### config.mk
export PLATFORM = asap7
export DESIGN_NAME = pipeline_hazard_ctrl_flat
export DESIGN_NICKNAME = d
export VERILOG_FILES = /design/src/rtl/pipeline_hazard_ctrl_if.sv /design/src/rtl/pipeline_hazard_ctrl.sv /design/src/flat_wrapper.sv
export SDC_FILE = /design/constraint.sdc
export NUM_CORES = 1
export LEC_CHECK = 0
export ABC_CLOCK_PERIOD_IN_PS = 370
export BUFFER_PORTS_ARGS = -buffer_cell BUFx2_ASAP7_75t_R
export CORE_ASPECT_RATIO = 1.5
export CORE_MARGIN = 1
export CORE_UTILIZATION = 30
export CORNER = TC
export DETAILED_ROUTE_END_ITERATION = 8
export SLEW_MARGIN = 25
export SYNTH_ARGS = -nofsm -noshare
export SYNTH_HDL_FRONTEND = slang
export SYNTH_SLANG_ARGS = --single-unit
### constraint.sdc
# times in ps, capacitances in fF
create_clock -name clk -period 370 [get_ports clk]
set_clock_uncertainty 20 [all_clocks]
set_input_delay 92.5 -clock clk [delete_from_list [all_inputs] [get_ports clk]]
set_output_delay 92.5 -clock clk [all_outputs]
set_load 5 [all_outputs]
### src/rtl/pipeline_hazard_ctrl_if.sv
// Signal bundle between the pipeline datapath and pipeline_hazard_ctrl.
// Register index width comes from `REG_LENGTH (defaults to 5).
`ifndef REG_LENGTH
`define REG_LENGTH 5
`endif

interface pipeline_hazard_ctrl_if;
  logic                   id_valid;
  logic [`REG_LENGTH-1:0] id_src1;
  logic [`REG_LENGTH-1:0] id_src2;
  logic                   id_two_src;
  logic [`REG_LENGTH-1:0] exe_src1;
  logic [`REG_LENGTH-1:0] exe_src2;
  logic [`REG_LENGTH-1:0] exe_dest;
  logic                   exe_wb_en;
  logic                   exe_mem_read;
  logic                   exe_br_taken;
  logic [`REG_LENGTH-1:0] mem_dest;
  logic                   mem_wb_en;
  logic                   mem_req;
  logic                   mem_ready;
  logic [`REG_LENGTH-1:0] wb_dest;
  logic                   wb_wb_en;
  logic                   pc_freeze;
  logic                   if_id_freeze;
  logic                   if_id_flush;
  logic                   id_exe_freeze;
  logic                   id_exe_flush;
  logic                   exe_mem_freeze;
  logic                   mem_wb_flush;
  logic [1:0]             fwd_sel1;
  logic [1:0]             fwd_sel2;
  logic                   mem_timeout;
  logic [15:0]            stall_cycles;
  logic [15:0]            flush_count;

  modport master (
    output id_valid, id_src1, id_src2, id_two_src, exe_src1, exe_src2, exe_dest,
           exe_wb_en, exe_mem_read, exe_br_taken, mem_dest, mem_wb_en, mem_req,
           mem_ready, wb_dest, wb_wb_en,
    input  pc_freeze, if_id_freeze, if_id_flush, id_exe_freeze, id_exe_flush,
           exe_mem_freeze, mem_wb_flush, fwd_sel1, fwd_sel2, mem_timeout,
           stall_cycles, flush_count
  );

  modport slave (
    input  id_valid, id_src1, id_src2, id_two_src, exe_src1, exe_src2, exe_dest,
           exe_wb_en, exe_mem_read, exe_br_taken, mem_dest, mem_wb_en, mem_req,
           mem_ready, wb_dest, wb_wb_en,
    output pc_freeze, if_id_freeze, if_id_flush, id_exe_freeze, id_exe_flush,
           exe_mem_freeze, mem_wb_flush, fwd_sel1, fwd_sel2, mem_timeout,
           stall_cycles, flush_count
  );
endinterface

### src/rtl/pipeline_hazard_ctrl.sv
// Pipeline hazard/stall/flush controller with data-memory wait timeout.
// Optional feature macro HAZARD_FORWARDING_EN: operand forwarding, load-use-only stalls.
`ifndef REG_LENGTH
`define REG_LENGTH 5
`endif

module pipeline_hazard_ctrl #(
  parameter int unsigned TIMEOUT_CYC = 255
) (
  input logic                   clk,
  input logic                   reset,
  pipeline_hazard_ctrl_if.slave hz
);
  typedef enum logic [1:0] {RUN = 2'd0, MEM_WAIT = 2'd1, TIMEOUT = 2'd2} state_t;

  // Last wait-count value before the wait that completes the timeout budget.
  localparam logic [15:0] WAIT_LAST = 16'(TIMEOUT_CYC - 32'd1);
  localparam logic [`REG_LENGTH-1:0] REG_ZERO = {`REG_LENGTH{1'b0}};

  function automatic logic src_hit(input logic [`REG_LENGTH-1:0] dest,
                                   input logic [`REG_LENGTH-1:0] s1,
                                   input logic [`REG_LENGTH-1:0] s2,
                                   input logic two_src);
    return (dest != REG_ZERO) && ((dest == s1) || (two_src && (dest == s2)));
  endfunction

  function automatic logic [1:0] fwd_pick(input logic [`REG_LENGTH-1:0] src,
                                          input logic [`REG_LENGTH-1:0] mdest,
                                          input logic men,
                                          input logic [`REG_LENGTH-1:0] wdest,
                                          input logic wen);
    if (men && (mdest != REG_ZERO) && (mdest == src))      return 2'd1;
    else if (wen && (wdest != REG_ZERO) && (wdest == src)) return 2'd2;
    else                                                   return 2'd0;
  endfunction

  state_t      state_r, state_nxt_s;
  logic [15:0] wait_cnt_r, wait_cnt_nxt_s;
  logic        timeout_set_s;
  logic        mem_timeout_r;
  logic [15:0] stall_cycles_r, flush_count_r;
  logic        hazard_s, mem_stall_s;
  logic [1:0]  fwd1_s, fwd2_s;
  logic pc_freeze_s, if_id_freeze_s, if_id_flush_s, id_exe_freeze_s;
  logic id_exe_flush_s, exe_mem_freeze_s, mem_wb_flush_s;

`ifdef HAZARD_FORWARDING_EN
  assign hazard_s = hz.id_valid && hz.exe_mem_read && hz.exe_wb_en &&
                    src_hit(hz.exe_dest, hz.id_src1, hz.id_src2, hz.id_two_src);
  assign fwd1_s = fwd_pick(hz.exe_src1, hz.mem_dest, hz.mem_wb_en, hz.wb_dest, hz.wb_wb_en);
  assign fwd2_s = fwd_pick(hz.exe_src2, hz.mem_dest, hz.mem_wb_en, hz.wb_dest, hz.wb_wb_en);
`else
  // Without forwarding any pending producer in EXE or MEM blocks the ID instruction.
  assign hazard_s = hz.id_valid &&
                    ((hz.exe_wb_en && src_hit(hz.exe_dest, hz.id_src1, hz.id_src2, hz.id_two_src)) ||
                     (hz.mem_wb_en && src_hit(hz.mem_dest, hz.id_src1, hz.id_src2, hz.id_two_src)));
  assign fwd1_s = 2'd0;
  assign fwd2_s = 2'd0;
  logic unused_fwd_s;
  assign unused_fwd_s = ^{hz.exe_src1, hz.exe_src2, hz.exe_mem_read, hz.wb_dest, hz.wb_wb_en};
`endif

  assign mem_stall_s = (hz.mem_req && !hz.mem_ready) || (state_r == TIMEOUT);

  // Next-state and wait-counter logic for the memory-wait FSM.
  always_comb begin
    state_nxt_s    = state_r;
    wait_cnt_nxt_s = wait_cnt_r;
    timeout_set_s  = 1'b0;
    case (state_r)
      RUN: begin
        wait_cnt_nxt_s = 16'd0;
        if (hz.mem_req && !hz.mem_ready) state_nxt_s = MEM_WAIT;
        else                             state_nxt_s = RUN;
      end
      MEM_WAIT: begin
        if (hz.mem_ready) begin
          state_nxt_s    = RUN;
          wait_cnt_nxt_s = 16'd0;
        end else if (wait_cnt_r >= WAIT_LAST) begin
          state_nxt_s    = TIMEOUT;
          wait_cnt_nxt_s = wait_cnt_r + 16'd1;
          timeout_set_s  = 1'b1;
        end else begin
          wait_cnt_nxt_s = wait_cnt_r + 16'd1;
        end
      end
      TIMEOUT: state_nxt_s = TIMEOUT;
      default: begin
        state_nxt_s    = RUN;
        wait_cnt_nxt_s = 16'd0;
      end
    endcase
  end

  // State, wait counter, sticky timeout and saturating statistics registers.
  always_ff @(posedge clk) begin
    if (!reset) begin
      state_r        <= RUN;
      wait_cnt_r     <= 16'd0;
      mem_timeout_r  <= 1'b0;
      stall_cycles_r <= 16'd0;
      flush_count_r  <= 16'd0;
    end else begin
      state_r    <= state_nxt_s;
      wait_cnt_r <= wait_cnt_nxt_s;
      if (timeout_set_s) mem_timeout_r <= 1'b1;
      else               mem_timeout_r <= mem_timeout_r;
      if (pc_freeze_s && (stall_cycles_r != 16'hFFFF)) stall_cycles_r <= stall_cycles_r + 16'd1;
      else                                             stall_cycles_r <= stall_cycles_r;
      if (if_id_flush_s && (flush_count_r != 16'hFFFF)) flush_count_r <= flush_count_r + 16'd1;
      else                                              flush_count_r <= flush_count_r;
    end
  end

  // Freeze/flush decode: memory stall beats branch flush beats data hazard.
  always_comb begin
    pc_freeze_s      = 1'b0;
    if_id_freeze_s   = 1'b0;
    if_id_flush_s    = 1'b0;
    id_exe_freeze_s  = 1'b0;
    id_exe_flush_s   = 1'b0;
    exe_mem_freeze_s = 1'b0;
    mem_wb_flush_s   = 1'b0;
    if (!reset) begin
      pc_freeze_s = 1'b0;
    end else if (mem_stall_s) begin
      pc_freeze_s      = 1'b1;
      if_id_freeze_s   = 1'b1;
      id_exe_freeze_s  = 1'b1;
      exe_mem_freeze_s = 1'b1;
      mem_wb_flush_s   = 1'b1;
    end else if (hz.exe_br_taken) begin
      if_id_flush_s  = 1'b1;
      id_exe_flush_s = 1'b1;
    end else if (hazard_s) begin
      pc_freeze_s    = 1'b1;
      if_id_freeze_s = 1'b1;
      id_exe_flush_s = 1'b1;
    end else begin
      pc_freeze_s = 1'b0;
    end
  end

  assign hz.pc_freeze      = pc_freeze_s;
  assign hz.if_id_freeze   = if_id_freeze_s;
  assign hz.if_id_flush    = if_id_flush_s;
  assign hz.id_exe_freeze  = id_exe_freeze_s;
  assign hz.id_exe_flush   = id_exe_flush_s;
  assign hz.exe_mem_freeze = exe_mem_freeze_s;
  assign hz.mem_wb_flush   = mem_wb_flush_s;
  assign hz.fwd_sel1       = reset ? fwd1_s : 2'd0;
  assign hz.fwd_sel2       = reset ? fwd2_s : 2'd0;
  assign hz.mem_timeout    = mem_timeout_r;
  assign hz.stall_cycles   = stall_cycles_r;
  assign hz.flush_count    = flush_count_r;
endmodule

### src/flat_wrapper.sv
// flat-port wrapper written by rule: the top's interface ports become plain ports
module pipeline_hazard_ctrl_flat 
#(
  parameter int unsigned TIMEOUT_CYC = 255
)
  (clk, reset, hz_id_valid, hz_id_src1, hz_id_src2, hz_id_two_src, hz_exe_src1, hz_exe_src2, hz_exe_dest, hz_exe_wb_en, hz_exe_mem_read, hz_exe_br_taken, hz_mem_dest, hz_mem_wb_en, hz_mem_req, hz_mem_ready, hz_wb_dest, hz_wb_wb_en, hz_pc_freeze, hz_if_id_freeze, hz_if_id_flush, hz_id_exe_freeze, hz_id_exe_flush, hz_exe_mem_freeze, hz_mem_wb_flush, hz_fwd_sel1, hz_fwd_sel2, hz_mem_timeout, hz_stall_cycles, hz_flush_count);
  pipeline_hazard_ctrl_if hz_i ();
  input logic clk;
  input logic reset;
  input wire logic [$bits(hz_i.id_valid)-1:0] hz_id_valid;
  input wire logic [$bits(hz_i.id_src1)-1:0] hz_id_src1;
  input wire logic [$bits(hz_i.id_src2)-1:0] hz_id_src2;
  input wire logic [$bits(hz_i.id_two_src)-1:0] hz_id_two_src;
  input wire logic [$bits(hz_i.exe_src1)-1:0] hz_exe_src1;
  input wire logic [$bits(hz_i.exe_src2)-1:0] hz_exe_src2;
  input wire logic [$bits(hz_i.exe_dest)-1:0] hz_exe_dest;
  input wire logic [$bits(hz_i.exe_wb_en)-1:0] hz_exe_wb_en;
  input wire logic [$bits(hz_i.exe_mem_read)-1:0] hz_exe_mem_read;
  input wire logic [$bits(hz_i.exe_br_taken)-1:0] hz_exe_br_taken;
  input wire logic [$bits(hz_i.mem_dest)-1:0] hz_mem_dest;
  input wire logic [$bits(hz_i.mem_wb_en)-1:0] hz_mem_wb_en;
  input wire logic [$bits(hz_i.mem_req)-1:0] hz_mem_req;
  input wire logic [$bits(hz_i.mem_ready)-1:0] hz_mem_ready;
  input wire logic [$bits(hz_i.wb_dest)-1:0] hz_wb_dest;
  input wire logic [$bits(hz_i.wb_wb_en)-1:0] hz_wb_wb_en;
  output wire logic [$bits(hz_i.pc_freeze)-1:0] hz_pc_freeze;
  output wire logic [$bits(hz_i.if_id_freeze)-1:0] hz_if_id_freeze;
  output wire logic [$bits(hz_i.if_id_flush)-1:0] hz_if_id_flush;
  output wire logic [$bits(hz_i.id_exe_freeze)-1:0] hz_id_exe_freeze;
  output wire logic [$bits(hz_i.id_exe_flush)-1:0] hz_id_exe_flush;
  output wire logic [$bits(hz_i.exe_mem_freeze)-1:0] hz_exe_mem_freeze;
  output wire logic [$bits(hz_i.mem_wb_flush)-1:0] hz_mem_wb_flush;
  output wire logic [$bits(hz_i.fwd_sel1)-1:0] hz_fwd_sel1;
  output wire logic [$bits(hz_i.fwd_sel2)-1:0] hz_fwd_sel2;
  output wire logic [$bits(hz_i.mem_timeout)-1:0] hz_mem_timeout;
  output wire logic [$bits(hz_i.stall_cycles)-1:0] hz_stall_cycles;
  output wire logic [$bits(hz_i.flush_count)-1:0] hz_flush_count;
  assign hz_i.id_valid = hz_id_valid;
  assign hz_i.id_src1 = hz_id_src1;
  assign hz_i.id_src2 = hz_id_src2;
  assign hz_i.id_two_src = hz_id_two_src;
  assign hz_i.exe_src1 = hz_exe_src1;
  assign hz_i.exe_src2 = hz_exe_src2;
  assign hz_i.exe_dest = hz_exe_dest;
  assign hz_i.exe_wb_en = hz_exe_wb_en;
  assign hz_i.exe_mem_read = hz_exe_mem_read;
  assign hz_i.exe_br_taken = hz_exe_br_taken;
  assign hz_i.mem_dest = hz_mem_dest;
  assign hz_i.mem_wb_en = hz_mem_wb_en;
  assign hz_i.mem_req = hz_mem_req;
  assign hz_i.mem_ready = hz_mem_ready;
  assign hz_i.wb_dest = hz_wb_dest;
  assign hz_i.wb_wb_en = hz_wb_wb_en;
  assign hz_pc_freeze = hz_i.pc_freeze;
  assign hz_if_id_freeze = hz_i.if_id_freeze;
  assign hz_if_id_flush = hz_i.if_id_flush;
  assign hz_id_exe_freeze = hz_i.id_exe_freeze;
  assign hz_id_exe_flush = hz_i.id_exe_flush;
  assign hz_exe_mem_freeze = hz_i.exe_mem_freeze;
  assign hz_mem_wb_flush = hz_i.mem_wb_flush;
  assign hz_fwd_sel1 = hz_i.fwd_sel1;
  assign hz_fwd_sel2 = hz_i.fwd_sel2;
  assign hz_mem_timeout = hz_i.mem_timeout;
  assign hz_stall_cycles = hz_i.stall_cycles;
  assign hz_flush_count = hz_i.flush_count;
  pipeline_hazard_ctrl #(.TIMEOUT_CYC(TIMEOUT_CYC)) u_core (.clk(clk), .reset(reset), .hz(hz_i));
endmodule
==> metrics.cfg, run 1 <==
[synth]
yosysTopAreaCellShare = 0.290
synthCells = 432
synth_xor_area_frac = 0.0821
synth.distinct_cells = 35
yosysSeqAreaShare = 0.290
synth_comb_area_leader = simple AND/OR/NAND/NOR gates
synth-simple-area-share = 0.346
synth_top_area_cell = DFFHQNx1
ys_ff_latch = 51
yosys.area_share.adder = 0
synth-compound-area-share = 0.182
synthFlopType = DFFHQNx1
avgSynthCellArea_sq_um = 0.119
synth_warnings = 1
synth.cell_area_sq_um = 51.4
async_flop_share = 0
synth_area_leaders = DFFHQNx1 (29%), XNOR2x2 (6.9%), AND3x1 (5.3%), OR3x1 (4.8%), INVx1 (4.7%)

[place]
dp_hpwl_um = 870
portBuffers = 68
place_congestion = 0.521
dpl.cell_count = 617
pre_cts_slack_ps = -38.2
placed_cell_area_sq_um = 60.0

[critical_path]
r2r_setup_slack_ps = 34
r2r_end = u_core.hz.stall_cycles[0]
critPathRequiredTime_ps = 258
cp-start-kind = primary input
path_buf_inv = 2
path_depth = 8
crit_chain = BUFx4f -> XNOR2x2 -> AND2x2 -> AO32x1 -> AO22x1 -> AO21x1 -> AND2x2 -> BUFx6f
cp_max_fo = 3
cp_common_cell = AND2x2
r2r_cells = 6
endpoint_kind = output port
slowest_stage = XNOR2x2
path_delay_family = compound AO/OA/AOI/OAI gates
cp.arrival_ps = 281
cp-startpoint = hz_mem_dest[3]
r2r_start = u_core.hz.stall_cycles[10]
slowest_delay_ps = 34
crit_path_end = hz_id_exe_flush
critPathKind = in -> out

[cells_and_area]
mostFrequentLayoutCells = INVx1 (53), DFFHQNx1 (51), BUFx2 (43)
synthToLayoutAreaGrowth_pct = 24.0
finalNonFillerCells = 632
design_area_sq_um = 63.7
drive_gt1_frac = 0.379
diodes = 0
layout_commonest_cell = INVx1
seq_area_sq_um = 14.9
n_fill_cell = 833
nets = 559
multi_input_area_sq_um = 31.4

[detailed_routing]
vias = 4095
ant_nets = 0
drt-initial-drc-count = 84
wirelength_um = 1140
drc = 0
wl_m4_um = 62
dr.pass1.iters = 4
wl_m3_um = 601
via_per_inst = 6.48
wl_m2_um = 412
avgRoutedWirePerCell_um = 1.80

[pwr]
seqPwrFrac = 0.517
p_sw_frac = 0.295
p_comb_frac = 0.187
p_int_uw = 226
powerDensity_nw_per_um2 = 5030
leakagePower_uw = 0.0634
p_clk_frac = 0.297
switching_power_uw = 94.3
irDropWorstVdd_uv = 1920

[cts]
cts_hold_buf = 0
tritoncts = built
clk_latency_ps = 62
htree_levels = 2
cts_sinks = 51
path_clk_slew_ps = 33
cts_buffers = 5
clock-root-buffer = BUFx4
clockBufferDepth = 2

[global_routing]
grt_pass1_wl_um = 1830
grt_usage = 0.0598
grt_overflow_total = 0
grt_max_degree = 51
grt_pass1_vias = 4109

[min_path]
min_from = u_core.hz.flush_count[15]
worstHoldPathType = reg -> reg

[sta]
hold_violations = 0
fin_crit_sh = 1.06
min_period_ps = 394
final.setup.worst_slack_ps = -23.9
finalMaxSlewViolations = 0
rsz0062_at_grt = true
worst_pin_slew_ps = 122
fmax_mhz = 2540
relSlewSlack = 0.619
setup_violations = 3

[flow_run]
cap_viol_max_count = 0

[floorplan]
die_area_sq_um = 229
core-area_sq_um = 169
die_w_um = 12.7
die_h_um = 18.0
io_pins = 90
start_util = 0.303
num_rows = 59

[status]
violations = negative setup slack
status = finished, violations left

[cell type report]
cell class	instances	share of cell area
Inverter	55	0.0385
Clock inverter	3	0.00847
Timing Repair Buffer	105	0.161
Sequential cell	51	0.234
Multi-Input combinational cell	291	0.493
Tap cell	118	0.0540
Tie cell	4	0.00275
Clock buffer	5	0.00801
[flip-flops by register name, indices dropped and copies added, names as in the netlist]
register and count:
u_core.hz.mem_timeout 1, u_core.hz.flush_count 16, u_core.hz.stall_cycles 16, u_core.wait_cnt_r 16
u_core.state_r 2
[logic make-up (layout without fill, tap and decap cells)]
kind of cell,Yosys count,in the layout
AND/OR/NAND/NOR,183,183
other,1,4
XOR/XNOR,26,26
AO/OA/AOI/OAI,82,82
flip-flops,51,51
buffers and inverters,89,168
[metal layers]
metal | up-vias | GRT usage
M3 | 170 | 0.135
M1 | 1667 | -
M7 | - | 0
M4 | 50 | 0.0131
M2 | 2204 | 0.118
M5 | 2 | 0.0231
M6 | 2 | 0
[power by group through the flow]
stage	registers, uW	clock network (uW)	logic [uW]
floorplan	173	0	38.7
global placement	173	0	52.5
detailed placement	173	0	52.9
CTS	165	97.3	57.4
global route	165	102	62.2
finish	165	95.0	59.8
[Yosys cell counts, types with 3 or more instances]
cell,count
XNOR2x2,22
DFFHQNx1,51
OR4x1,18
AND4x1,21
AND5x1,4
OAI21x1,13
AO32x1,6
NAND2x1,10
AO21x1,14
OR2x2,4
AO22x1,3
AND3x1,31
AND2x2,19
AOI21x1,13
NAND3x1,4
XNOR2x1,3
OA211x2,10
OR3x1,28
NOR2x1,27
INVx1,55
OR5x1,13
BUFx2,29
OA21x2,18
[through the flow]
| stage | hold slack (ps) | power [uW] | util | setup TNS [ps] |
|---|---|---|---|---|
| after floorplan | 34.6 | 212 | - | -26.8 |
| after global placement | 36.2 | 225 | 0.354 | -182 |
| after detailed placement | 36.7 | 226 | 0.354 | -216 |
| after CTS | 36.2 | 320 | 0.369 | -67.2 |
| after global routing | 39.6 | 329 | 0.376 | -89.9 |
| final | 36.5 | 320 | 0.376 | -52.9 |
[timing repair]
item | in CTS | in global routing
setup buffers | 5 | 2
resized for setup | 42 | 22
gates cloned | 0 | 0
setup endpoints to repair | 7 | 7
pin swaps | 15 | 14
[worst min path at each step]
stage	to	slack, ps	cells after the start
floorplan	u_core.hz.flush_count[15]	35	1
global placement	u_core.hz.flush_count[15]	36	1
detailed placement	u_core.hz.flush_count[15]	37	1
CTS	u_core.hz.flush_count[15]	36	1
global route	u_core.hz.flush_count[15]	40	1
finish	u_core.hz.flush_count[15]	37	1
Note: power is estimated with default switching activity, not from simulation.
==> inputs of run 2 (changes only) <==
ABC_AREA = 1   (was not set)
==> metrics.cfg, run 2 <==
[cells_and_area]
design_area_sq_um = 70.8  ; was 63.7 sq um
finalNonFillerCells = 691  ; was 632
mostFrequentLayoutCells = INVx1 (74), DFFHQNx1 (51), BUFx2 (47)  ; was INVx1 (53), DFFHQNx1 (51), BUFx2 (43)
seq_area_sq_um = 14.9  ; unchanged
nets = 613  ; was 559
multi_input_area_sq_um = 37.0  ; was 31.4 sq um
final_util = 0.375  ; was 0.376
synthToLayoutAreaGrowth_pct = 22.8  ; was 24.0%
n_fill_cell = 900  ; was 833
diodes = 0  ; unchanged
drive_gt1_frac = 0.353  ; was 0.379
layout_commonest_cell = INVx1  ; unchanged

[cts]
clockBufferDepth = 2  ; unchanged
clock-root-buffer = BUFx4  ; unchanged
htree_levels = 2  ; unchanged
tritoncts = built  ; unchanged
clk_latency_ps = 58  ; was 62 ps
cts_hold_buf = 0  ; unchanged
cts_sinks = 51  ; unchanged
cts_buffers = 5  ; unchanged
path_clk_slew_ps = 26  ; was 33 ps

[sta]
setup_violations = 2  ; was 3
setup_tns_ps = -14.3  ; was -52.9 ps
final.setup.worst_slack_ps = -7.21  ; was -23.9 ps
hold_violations = 0  ; unchanged
worst_pin_slew_ps = 108  ; was 122 ps
relSlewSlack = 0.664  ; was 0.619
fin_crit_sh = 1.02  ; was 1.06
rsz0062_at_grt = true  ; unchanged
min_period_ps = 377  ; was 394 ps
holdWs_ps = 32.4  ; was 36.5 ps
fmax_mhz = 2650  ; was 2540 MHz
finalMaxSlewViolations = 0  ; unchanged

[synth]
ys_ff_latch = 51  ; unchanged
synthFlopType = DFFHQNx1  ; unchanged
yosysMostFrequentCell = INVx1  ; unchanged
yosysTopAreaCellShare = 0.258  ; was 0.290
synth.cell_area_sq_um = 57.6  ; was 51.4 sq um
synth_warnings = 1  ; unchanged
synth_area_leaders = DFFHQNx1 (26%), NAND3x1 (11%), XOR2x2 (9.2%), AOI21x1 (8.3%), INVx1 (6.1%)  ; was DFFHQNx1 (29%), XNOR2x2 (6.9%), AND3x1 (5.3%), OR3x1 (4.8%), INVx1 (4.7%)
yosysSeqAreaShare = 0.258  ; was 0.290
synthTopCellsByCount = INVx1 (81), DFFHQNx1 (51), AOI21x1 (41), NAND3x1 (39)  ; was INVx1 (55), DFFHQNx1 (51), AND3x1 (31), BUFx2 (29), OR3x1 (28)
async_flop_share = 0  ; unchanged
synth.distinct_cells = 31  ; was 35
synthCells = 471  ; was 432
avgSynthCellArea_sq_um = 0.122  ; was 0.119 sq um
synth_top_area_cell = DFFHQNx1  ; unchanged

[critical_path]
critPathKind = in -> out  ; unchanged
cp-start-kind = primary input  ; unchanged
endpoint_kind = output port  ; unchanged
critPathRequiredTime_ps = 258  ; about the same
cp.arrival_ps = 265  ; was 281 ps
cp_max_fo = 4  ; was 3

[floorplan]
die_w_um = 13.3  ; was 12.7 um
core-area_sq_um = 189  ; was 169 sq um
die_h_um = 19.0  ; was 18.0 um
io_pins = 90  ; unchanged
die_area_sq_um = 253  ; was 229 sq um
start_util = 0.305  ; was 0.303
num_rows = 62  ; was 59

[pwr]
seqPwrFrac = 0.518  ; was 0.517
leakagePower_uw = 0.0644  ; was 0.0634 uW
p_comb_frac = 0.233  ; was 0.187
p_int_uw = 225  ; was 226 uW
switching_power_uw = 92.2  ; was 94.3 uW
powerDensity_nw_per_um2 = 4490  ; was 5030 nW/um^2
irDropWorstVdd_uv = 2600  ; was 1920 uV
p_clk_frac = 0.249  ; was 0.297
p_sw_frac = 0.290  ; was 0.295

[detailed_routing]
wl_m4_um = 76  ; was 62 um
dr.pass1.iters = 3  ; was 4
drc = 0  ; unchanged
avgRoutedWirePerCell_um = 1.61  ; was 1.80 um
wl_m3_um = 602  ; was 601 um
wirelength_um = 1110  ; was 1140 um
ant_nets = 0  ; unchanged
wl_m2_um = 410  ; was 412 um
drt-initial-drc-count = 52  ; was 84
vias = 4078  ; was 4,095
via_per_inst = 5.90  ; was 6.48

[global_routing]
grt_pass1_vias = 4061  ; was 4,109
grt_overflow_total = 0  ; unchanged
grt_usage = 0.0536  ; was 0.0598
grt_pass1_wl_um = 1820  ; was 1830 um
grt_max_degree = 24  ; was 51

[place]
placed_cell_area_sq_um = 67.4  ; was 60.0 sq um
dpl.cell_count = 674  ; was 617
place_congestion = 0.522  ; was 0.521
dp_hpwl_um = 893  ; was 870 um
portBuffers = 68  ; unchanged

[status]
status = finished, violations left  ; unchanged
violations = negative setup slack  ; unchanged

[flow_run]
cap_viol_max_count = 0  ; unchanged

[min_path]
worstHoldPathType = reg -> reg  ; unchanged

run 2: changes by cell type after synthesis, sizes merged, moves of 14 or more:
cell / delta
OR4: -15
NAND2: +19
NAND3: +34
OR3: -16
XOR2: +32
AOI21: +28
OAI21: +14
XNOR2: -22
AND3: -19
INV: +30
AND4: -19
run 2: power by group through the flow:
stage                     Clock (uW)  Sequential, uW  Combinational (uW)
after floorplan                    0             172                48.6
after global placement             0             172                65.1
after detailed placement           0             172                65.7
after CTS                       81.6             165                70.7
after global routing            85.1             165                77.2
final                           79.1             165                73.9
run 2: worst max-delay path: stages:
cell and delay (ps):
BUFx12f 14, XOR2x2 33, NOR2x1 13, NAND3x1 22, AOI21x1 17, OAI21x1 21
OAI21x1 20, BUFx3 29
run 2: repair_timing:
action	4_1_cts	5_1_grt
endpoints found under the setup margin	4	6
setup buffers	5	5
pin swaps	27	19
gates resized for setup	35	26
run 2: cell families (layout without fill, tap and decap cells):
logic type / count (synthesis) / in the layout / synth area share
AND/OR/NAND/NOR: 151 / 151 / 0.300
flip-flops: 51 / 51 / 0.258
buffers and inverters: 110 / 203 / 0.103
AO/OA/AOI/OAI: 122 / 122 / 0.238
other: 1 / 4 / 0.000759
XOR/XNOR: 36 / 36 / 0.100
run 2: worst paths after layout:
check	startpoint	end	slack (ps)	cells after the start
setup / recovery	hz_mem_dest[2]	hz_if_id_freeze	-7	8
hold / removal	u_core.wait_cnt_r[14]	u_core.wait_cnt_r[14]	32	1
setup reg to reg	u_core.hz.flush_count[0]	u_core.hz.flush_count[10]	18	12
hold reg to reg	u_core.wait_cnt_r[14]	u_core.wait_cnt_r[14]	32	1
run 2: routing by layer:
layer,vias up,share of wire,GRT usage
M7,-,0,0
M6,0,0,0
M5,0,0.019,0.0123
M4,21,0.068,0.0178
M3,139,0.54,0.120
M2,2206,0.37,0.108
M1,1712,-,-
run 2: area by class of cell:
type,count,share of cell area
well taps,124,0.0511
repair buffers,111,0.148
tie cells,4,0.00247
flip-flops and latches,51,0.210
multi-input cells,309,0.522
clock buffers,6,0.00824
inverters,85,0.0564
clock inverters,1,0.00103
run 2: metrics by stage:
stage / setup WS (ps) / total power (uW)
detailed placement: -24.2 / 238
floorplan: -43.7 / 220
global route: -17.8 / 327
global placement: -23.0 / 237
CTS: -13.5 / 317
finish: -7.21 / 318
==> inputs of run 3 (changes only) <==
--- a/constraint.sdc
+++ b/constraint.sdc
@@ -5,2 +5,2 @@
 set_output_delay 92.5 -clock clk [all_outputs]
-set_load 5 [all_outputs]
+set_load 0.5 [all_outputs]
==> metrics.cfg, run 3 (synthesized netlist as in run 2, its figures left out) <==
[floorplan]
die_w_um = 13.3  ; unchanged
die_area_sq_um = 253  ; unchanged
num_rows = 62  ; unchanged
die_h_um = 19.0  ; unchanged
io_pins = 90  ; unchanged
start_util = 0.305  ; unchanged
core-area_sq_um = 189  ; unchanged

[cts]
cts_sinks = 51  ; unchanged
path_clk_slew_ps = 28  ; was 26 ps
cts_hold_buf = 0  ; unchanged
tritoncts = built  ; unchanged
htree_levels = 2  ; unchanged
clockBufferDepth = 2  ; unchanged
cts_buffers = 5  ; unchanged
clk_latency_ps = 60  ; was 58 ps
clock-root-buffer = BUFx4  ; unchanged

[detailed_routing]
ant_nets = 0  ; unchanged
avgRoutedWirePerCell_um = 1.62  ; was 1.61 um
wirelength_um = 1130  ; was 1110 um
dr.pass1.iters = 4  ; was 3
drt-initial-drc-count = 65  ; was 52
drc = 0  ; unchanged
vias = 4102  ; was 4,078
via_per_inst = 5.92  ; was 5.90

[critical_path]
critPathKind = in -> out  ; unchanged
slowest_delay_ps = 34  ; was 33 ps
cp-startpoint = hz_exe_dest[3]  ; was hz_mem_dest[2]
cp.arrival_ps = 256  ; was 265 ps
slowest_stage = XOR2x2  ; unchanged
crit_chain = BUFx6f -> XOR2x2 -> NOR2x1 -> NAND3x1 -> AOI21x1 -> OAI21x1 -> OAI21x1 -> BUFx3  ; was BUFx12f -> XOR2x2 -> NOR2x1 -> NAND3x1 -> AOI21x1 -> OAI21x1 -> OAI21x1 -> BUFx3
cp_max_fo = 4  ; unchanged
critPathRequiredTime_ps = 258  ; about the same
r2r_start = u_core.hz.flush_count[0]  ; unchanged
cp-start-kind = primary input  ; unchanged
endpoint_kind = output port  ; unchanged
cp_common_cell = OAI21x1  ; unchanged

[cells_and_area]
synthToLayoutAreaGrowth_pct = 23.8  ; was 22.8%
nets = 614  ; was 613
mostFrequentLayoutCells = INVx1 (74), DFFHQNx1 (51), BUFx2 (47)  ; unchanged
design_area_sq_um = 71.4  ; was 70.8 sq um
diodes = 0  ; unchanged
layout_commonest_cell = INVx1  ; unchanged
n_fill_cell = 914  ; was 900
multi_input_area_sq_um = 37.0  ; about the same
drive_gt1_frac = 0.357  ; was 0.353
seq_area_sq_um = 14.9  ; unchanged

[pwr]
leakagePower_uw = 0.0657  ; was 0.0644 uW
irDropWorstVdd_uv = 3230  ; was 2600 uV
powerDensity_nw_per_um2 = 4460  ; was 4490 nW/um^2

[sta]
min_period_ps = 369  ; was 377 ps
worst_pin_slew_ps = 155  ; was 108 ps
finalMaxSlewViolations = 0  ; unchanged
holdWs_ps = 32.7  ; was 32.4 ps
relSlewSlack = 0.516  ; was 0.664
rsz0062_at_grt = true  ; unchanged
setup_violations = 0  ; was 2
fmax_mhz = 2710  ; was 2650 MHz
hold_violations = 0  ; unchanged
fin_crit_sh = 0.996  ; was 1.02

[global_routing]
grt_pass1_wl_um = 1890  ; was 1820 um
grt_overflow_total = 0  ; unchanged
grt_usage = 0.0558  ; was 0.0536
grt_pass1_vias = 4212  ; was 4,061
grt_max_degree = 36  ; was 24

[flow_run]
cap_viol_max_count = 0  ; unchanged

[min_path]
min_from = u_core.wait_cnt_r[14]  ; unchanged
worstHoldPathType = reg -> reg  ; unchanged

[place]
portBuffers = 68  ; unchanged
placed_cell_area_sq_um = 67.4  ; about the same
place_congestion = 0.528  ; was 0.522
dp_hpwl_um = 888  ; was 893 um

[status]
status = finished clean  ; was finished, violations left

## run 3: cell types whose count changed in the layout (fill, tap and decap cells not counted), sizes merged
cell  delta
BUF      +1
INV      +1
## run 3: repair_timing
| action | in CTS | in global routing |
|---|---|---|
| hold endpoints to repair | 0 | 0 |
| setup endpoints to repair | 3 | 24 |
| resized for setup | 50 | 20 |
| setup buffers | 5 | 7 |
| pin swaps | 25 | 18 |
## run 3: critical path, delay by kind of cell
kind                      cells  cell delay, ps
AOI/OAI and AO/OA             3              56
and+or+nand+nor               2              33
buffers and inverters         2              38
xor gates and xnor gates      1              34
## run 3: through the flow
| stage | total power [uW] | util | setup TNS [ps] | worst slack [ps] | std cells |
|---|---|---|---|---|---|
| final | 318 | 0.378 | 0 | 1.43 | 693 |
| after global routing | 328 | 0.378 | -16.4 | -8.39 | 693 |
| after CTS | 318 | 0.370 | -7.01 | -3.58 | 686 |
| after detailed placement | 233 | 0.357 | -29.2 | -14.7 | 674 |
| after global placement | 233 | 0.357 | -26.6 | -13.3 | 674 |
| after floorplan | 216 | - | -51.7 | -35.6 | 474 |
## run 3: cell type report
cell class | count | share of cell area
Multi-Input combinational cell | 309 | 0.519
Tie cell | 4 | 0.00245
Inverter | 85 | 0.0558
Clock inverter | 2 | 0.00204
Clock buffer | 6 | 0.00817
Tap cell | 124 | 0.0507
Timing Repair Buffer | 112 | 0.154
Sequential cell | 51 | 0.208
## run 3: worst paths after layout
path | end | slack [ps] | cells past startpoint
setup / recovery | hz_pc_freeze | 1 | 8
hold / removal | u_core.wait_cnt_r[14] | 33 | 1
setup reg to reg | u_core.hz.flush_count[6] | 16 | 12
hold reg to reg | u_core.wait_cnt_r[14] | 33 | 1
## run 3: metal layers
layer	global-route usage	wire length (um)	vias up
M5	0.0137	27	0
M2	0.107	399	2220
M6	0	0	0
M7	0	0	-
M3	0.128	614	141
M1	-	-	1715
M4	0.0190	85	26
## run 3: power by group
part,switching [uW],internal [uW],total [uW],leakage [uW]
Combinational,36.3,33.8,70.1,0.0537
Clock,54.1,29.6,83.7,0.000819
Sequential,1.18,163,165,0.0112
